**config.mk**
```make
export PLATFORM = ihp-sg13g2
export DESIGN_NAME = decodificador_binario_decimal
export DESIGN_NICKNAME = d
export VERILOG_FILES = /design/src/rtl/decodificador_binario_decimal.sv
export SDC_FILE = /design/constraint.sdc
export NUM_CORES = 1
export LEC_CHECK = 0
export ABC_AREA = 0
export BUFFER_PORTS_ARGS = -buffer_cell sg13g2_buf_2
export CORE_AREA = 22 22 85 88
export CTS_CLUSTER_SIZE = 4
export DETAILED_ROUTE_END_ITERATION = 10
export DIE_AREA = 0 0 107 110
export PLACE_DENSITY = 0.51
export REMOVE_ABC_BUFFERS = 1
export SETUP_SLACK_MARGIN = 0.2
export SYNTH_ARGS = -nofsm -noshare
export SYNTH_HDL_FRONTEND = slang
export SYNTH_SLANG_ARGS = --single-unit
```
**constraint.sdc**
```tcl
create_clock -name clk -period 1.28 [get_ports clk]
set_input_delay 0.128 -clock clk [delete_from_list [all_inputs] [get_ports clk]]
set_output_delay 0.128 -clock clk [all_outputs]
set_load 0.03 [all_outputs]
```
**src/rtl/decodificador_binario_decimal.sv**
```systemverilog
// decodificador_binario_decimal: registered 4-bit code to common-cathode 7-segment driver with lamp test and blanking
module decodificador_binario_decimal #(
  parameter bit BLANK_INVALID = 1'b1
) (
  input  logic       clk,
  input  logic       rst,
  input  logic [3:0] A,
  input  logic       en,
  input  logic       lt,
  input  logic       bi,
  output logic [6:0] S,
  output logic       err
);
  logic [6:0] glyph;
  logic [6:0] seg_next;
  logic       invalid;
  // segment order a..g maps to S[6..0]
  always_comb begin
    glyph = 7'h00;
    case (A)
      4'h0: glyph = 7'h7E;
      4'h1: glyph = 7'h30;
      4'h2: glyph = 7'h6D;
      4'h3: glyph = 7'h79;
      4'h4: glyph = 7'h33;
      4'h5: glyph = 7'h5B;
      4'h6: glyph = 7'h5F;
      4'h7: glyph = 7'h70;
      4'h8: glyph = 7'h7F;
      4'h9: glyph = 7'h7B;
      4'hA: glyph = 7'h77;
      4'hB: glyph = 7'h1F;
      4'hC: glyph = 7'h4E;
      4'hD: glyph = 7'h3D;
      4'hE: glyph = 7'h4F;
      default: glyph = 7'h47;
    endcase
  end
  assign invalid  = A > 4'd9;
  assign seg_next = bi ? 7'h00 : lt ? 7'h7F : (invalid && BLANK_INVALID) ? 7'h00 : glyph;
  always_ff @(posedge clk) begin
    if (rst) begin
      S   <= 7'h00;
      err <= 1'b0;
    end else if (en) begin
      S   <= seg_next;
      err <= invalid;
    end
  end
endmodule

```
==> out/qor.yml, run 1 <==
drt_iter0_drc: 8
clockRootBuffer: "buf_2"
core_mm2: 0.00404
synthTopCellsByArea: "dfrbpq_1 44%, o21ai_1 6.1%, nand2_1 5.7%"
dr_total_vias: 468
crit_type: "primary input to flip-flop"
ys.warnings.count: 1
num_antenna_cells: 0
synth.top_cell.area_share_pct: 43.7
powerDensity_mw_per_mm2: 489
h-tree-depth: 1
status: "finished, final reports clean"
drc: 0
grtUsageTotal_pct: 2.28
r2r.worst_path.cells: 3
yosysMostFrequentCell: "dfrbpq_1"
crit_chain: "buf_2 -> nor2b_2 -> nor2b_2 -> nand4_1 -> o21ai_1"
die-area_mm2: 0.0118
crit_path_top_delay_cell: "nor2b_2"
synth.avg_cell_area_um2: 14.5
synth-compound-area-share_pct: 23.3
drv_slew: 0
min_period_ps: 706
firstDrtPassIters: 3
syn_inst: 62
worstHoldEndpoint: "S[4]$_SDFFE_PP0P_"
postCtsSetupBuffers: 0
reg2reg_from: "S[6]$_SDFFE_PP0P_"
endpoint_kind: "flip-flop"
ctsResizeCount: 0
tightest_slew_ps: 186
start_util_pct: 22.2
synth_comb_area_leader: "simple AND/OR/NAND/NOR gates"
synth_simple_gate_area_share_pct: 24.3
yosysSeqAreaShare_pct: 43.7
dieWidth_um: 107
wire_per_inst_um: 20.8
taps: 0
rrSetupSlack_ps: 750
critPathMaxFanout: 6
nNetsFinal: 99
fmax_ghz: 1.42
ant_nets: 0
viasPerCell: 5.32
final_util_pct: 27.3
synth.largest_area_cell: "dfrbpq_1"
grt_pass1_vias: 539
worstHoldPathType: "primary input to flip-flop"
finalClockSkew_ps: 0
drive_gt1_share_pct: 23.9
min_path_cells: 2
cts_buffers: 3
dp_hpwl_mm: 1.55
power_uw: 540
setup_tns_ps: 0
ys_types: 20
reg2reg_to: "S[6]$_SDFFE_PP0P_"
maxSlewHeadroom_pct: 92.6
clkSinkCount: 8
clk_path_buf_depth: 2
rsz0062_at_grt: "no"
die_h_um: 110
synth.mux.area_fraction_pct: 0
gp_congestion: 0.487
min_from: "rst"
startpoint_type: "primary input"
arrival_ps: 730
numPortBuffers: 16
setup_viol: 0
synth-seq-cells: 8
hold_buffers: 0
path_common_cell: "nor2b_2"
routed_wl_mm: 1.83
grt_overflow_total: 0
synth_top_cells_by_count: "8 x dfrbpq_1, 7 x nand2_1, 6 x inv_1, 6 x o21ai_1, 5 x a21oi_1"
ir_drop_uv: 1540
insertion_delay_ps: 150
maxCapViolations: 0
max_stage_delay_ps: 180
grt_first_pass_wirelength_mm: 2.89
grt_max_degree: 9
drv_fanout: 0
clk_pin_slew_ps: 50
synthXorXnorAreaFrac_pct: 1.62
tritoncts: "built"
io_pins: 17
fp-row-count: 17
grt_antenna_before_repair: 0
worstPathRequired_ps: 1310
fin_crit_sh_pct: 55.2
hold_viol_final: 0
ys.flop_type: "dfrbpq_1"
cellLeakagePower_nw: 184
netlist_area_um2: 896
synthToLayoutAreaGrowth_pct: 23.1
-- layout by cell type (no fill, tap or decap) --
master and n:
buf_2 19, dfrbpq_1 8, tiehi 8, nand2_1 7, inv_1 6, o21ai_1 6
a21oi_1 5, a22oi_1 4, nor3_1 4, a21o_1 4, nor2_1 3, nor2b_2 2
nand3_1 2, nor2b_1 2, or2_1 2, xnor2_1 1, nand4_1 1, and2_1 1
nand2b_1 1, a221oi_1 1, buf_1 1
-- power by group --
part / switching, mW / internal (mW)
Combinational: 0.0516 / 0.0327
Sequential: 0.00399 / 0.354
Clock: 0.0507 / 0.0463
Total: 0.106 / 0.433
-- per-layer routing --
layer | routed length (µm) | up-vias | share of wire, % | track usage [%]
Metal2 | 838 | 203 | 46 | 4.82
Metal4 | 0 | 0 | 0 | 0
Metal1 | - | 265 | - | -
Metal5 | 0 | - | 0 | 0
Metal3 | 989 | 0 | 54 | 4.33
-- layout make-up --
| class | count | area, µm² |
|---|---|---|
| Sequential cell | 8 | 392 |
| Clock buffer | 3 | 27.2 |
| Timing Repair Buffer | 17 | 152 |
| Tie cell | 8 | 58.1 |
| Multi-Input combinational cell | 46 | 441 |
| Fill cell | 296 | 2940 |
| Inverter | 6 | 32.7 |
-- logic make-up after synthesis --
logic type             after synthesis
flip-flops                           8
buffers and inverters                7
AO/OA/AOI/OAI                       20
other                                1
XOR/XNOR                             1
AND/OR/NAND/NOR                     25
-- state kept, by name, indices dropped and copies added (netlist names) --
signal and count:
S 7, err 1
-- how the worst max path moves through the flow --
stage / endpoint / from / slack, ps
2_1_floorplan: S[3]$_SDFFE_PP0P_ / en / 580
3_3_place_gp: S[3]$_SDFFE_PP0P_ / en / 440
3_5_place_dp: S[3]$_SDFFE_PP0P_ / en / 410
4_1_cts: S[3]$_SDFFE_PP0P_ / en / 570
5_1_grt: S[3]$_SDFFE_PP0P_ / en / 530
6_report: S[3]$_SDFFE_PP0P_ / en / 570
-- worst max-delay path: cells and delay by family --
kind	cells	cell delay (ps)
AOI/OAI and AO/OA	1	50
buffers and inverters	1	70
and+or+nand+nor	3	490
-- metrics by stage --
stage / setup WS (ps) / cell area [µm²] / hold slack [ps] / std cells
final: 574 / 1100 / 127 / 88
after global routing: 530 / 1100 / 131 / 88
after CTS: 567 / 1100 / 131 / 88
after detailed placement: 410 / 1080 / 289 / 85
after global placement: 445 / 1080 / 286 / 85
after floorplan: 581 / 924 / 181 / 68
Note: power is estimated with default switching activity, not from simulation.
==> inputs of run 2 (changes only) <==
==> constraint.sdc (replaced) <==
create_clock -name clk -period 0.8 [get_ports clk]
set_input_delay 0.08 -clock clk [delete_from_list [all_inputs] [get_ports clk]]
set_output_delay 0.08 -clock clk [all_outputs]
set_load 0.03 [all_outputs]
==> out/qor.yml, run 2 (same netlist as run 1, synthesis figures left out) <==
clkSinkCount: 8  # unchanged
final_area_mm2: 0.00113  # was 0.00110 mm²
dr_total_vias: 487  # was 468
setup_tns_ps: 0  # unchanged
whs_ps: 87.0  # was 127 ps
crit_type: "primary input to flip-flop"  # unchanged
worstHoldPathType: "primary input to flip-flop"  # unchanged
reg2reg_to: "S[6]$_SDFFE_PP0P_"  # unchanged
tightest_slew_ps: 162  # was 186 ps
routed_wl_mm: 1.93  # was 1.83 mm
firstDrtPassIters: 4  # was 3
status: "finished, final reports clean"  # unchanged
num_antenna_cells: 0  # unchanged
clockRootBuffer: "buf_2"  # unchanged
critPathMaxFanout: 4  # was 6
wire_per_inst_um: 21.5  # was 20.8 µm
clk_path_buf_depth: 2  # unchanged
min_path_cells: 2  # unchanged
fmax_ghz: 1.74
taps: 0  # unchanged
grt_antenna_before_repair: 0  # unchanged
grtUsageTotal_pct: 2.51  # was 2.28%
rsz0062_at_grt: "yes"  # was no
dp_hpwl_mm: 1.61  # was 1.55 mm
numPortBuffers: 16  # unchanged
drv_slew: 0  # unchanged
r2r.worst_path.cells: 3  # unchanged
powerDensity_mw_per_mm2: 769  # was 489 mW/mm²
reg2reg_from: "S[6]$_SDFFE_PP0P_"  # unchanged
largest-register: "S"  # unchanged
ir_drop_uv: 2810  # was 1540 µV
gp_congestion: 0.488  # was 0.487
tritoncts: "built"  # unchanged
endpoint: "S[0]$_SDFFE_PP0P_"  # was S[3]$_SDFFE_PP0P_
dp_slack_ps: 24.0  # was 410 ps
nNetsFinal: 101  # was 99
layout_common_cells: "18 x buf_2, 8 x dfrbpq_1, 8 x tiehi"  # was 19 x buf_2, 8 x dfrbpq_1, 8 x tiehi
grt_overflow_total: 0  # unchanged
h-tree-depth: 1  # unchanged
drt_iter0_drc: 22  # was 8
core_mm2: 0.00404  # unchanged
fp-row-count: 17  # unchanged
dieWidth_um: 107  # unchanged
drc: 0  # unchanged
ant_nets: 0  # unchanged
maxCapViolations: 0  # unchanged
die-area_mm2: 0.0118  # unchanged
placed_cells: 87  # was 85
endpoint_kind: "flip-flop"  # unchanged
die_h_um: 110  # unchanged
startpoint: "en"  # unchanged
final_util_pct: 28.1  # was 27.3%
largest_reg_flops: 7  # unchanged
hold_buffers: 0  # unchanged
min_period_ps: 575
drv_fanout: 0  # unchanged
arrival_ps: 600  # was 730 ps
startpoint_type: "primary input"  # unchanged
setup_viol: 0  # unchanged
synthToLayoutAreaGrowth_pct: 26.5  # was 23.1%
cellLeakagePower_nw: 183  # was 184 nW
rrSetupSlack_ps: 250  # was 750 ps
worst_slack_ps: 225  # was 574 ps
power_uw: 872  # was 540 µW
hold_viol_final: 0  # unchanged
clk_pin_slew_ps: 50  # about the same
cts_buffers: 3  # unchanged
grt_max_degree: 9  # unchanged
maxSlewHeadroom_pct: 93.5  # was 92.6%
io_pins: 17  # unchanged
insertion_delay_ps: 150  # about the same
grt_pass1_vias: 536  # was 539
reg.largest.list: "S (7), err (1)"  # unchanged
final_common_cell: "buf_2"  # unchanged
fillCellCount: 291  # was 296
dpl-instance-area_mm2: 0.00109  # was 0.00108 mm²
grt_first_pass_wirelength_mm: 3.12  # was 2.89 mm
fin_crit_sh_pct: 71.9
finalClockSkew_ps: 0  # unchanged
viasPerCell: 5.41  # was 5.32
fin_cells: 90  # was 88
drive_gt1_share_pct: 25.6  # was 23.9%
start_util_pct: 22.2  # unchanged
worstPathRequired_ps: 830  # was 1310 ps
==> run 2: cell count changes in the layout (fill, tap and decap cells not counted) <==
cell / change
nor3_1: -1
nor2_1: -1
buf_4: +1
nor3_2: +1
buf_1: +2
buf_2: -1
nor2_2: +1
==> run 2: where the power goes <==
group,internal [mW],total [mW],switching [mW]
logic,0.0553,0.142,0.0863
registers,0.567,0.573,0.00636
clock network,0.0740,0.157,0.0827
total,0.696,0.872,0.175
==> run 2: worst max-delay path: stages <==
cell     delay (ps)
buf_2            70
nor2b_2         110
nor2b_2         120
buf_1           110
nand2_1          70
o21ai_1          40
==> run 2: layout make-up <==
cell class,count,area (µm²),share of cell area (%)
tie,8,58.1,5.12
clock buffer,3,27.2,2.40
inverter,6,32.7,2.88
sequential,8,392,34.6
multi-input combinational,46,452,39.8
timing repair buffer,19,172,15.2
==> run 2: how the worst min path moves through the flow <==
| stage | start | to | slack, ps |
|---|---|---|---|
| floorplan | rst | S[2]$_SDFFE_PP0P_ | 130 |
| global placement | rst | S[2]$_SDFFE_PP0P_ | 250 |
| detailed placement | rst | S[2]$_SDFFE_PP0P_ | 240 |
| CTS | rst | S[2]$_SDFFE_PP0P_ | 80 |
| global route | rst | S[4]$_SDFFE_PP0P_ | 80 |
| finish | rst | S[2]$_SDFFE_PP0P_ | 90 |
==> run 2: metal layers <==
layer | vias up | track usage, % | wire [µm]
Metal1 | 268 | - | -
Metal2 | 217 | 5.76 | 918
Metal3 | 2 | 4.39 | 1010
Metal4 | 0 | 0 | 4
Metal5 | - | 0 | 0
==> run 2: timing repair <==
| item | CTS | global route |
|---|---|---|
| resized for setup | 1 | 2 |
| setup buffers | 0 | 0 |
| setup endpoints to repair | 1 | 2 |
| cloned | 0 | 0 |
| pin swaps | 0 | 2 |
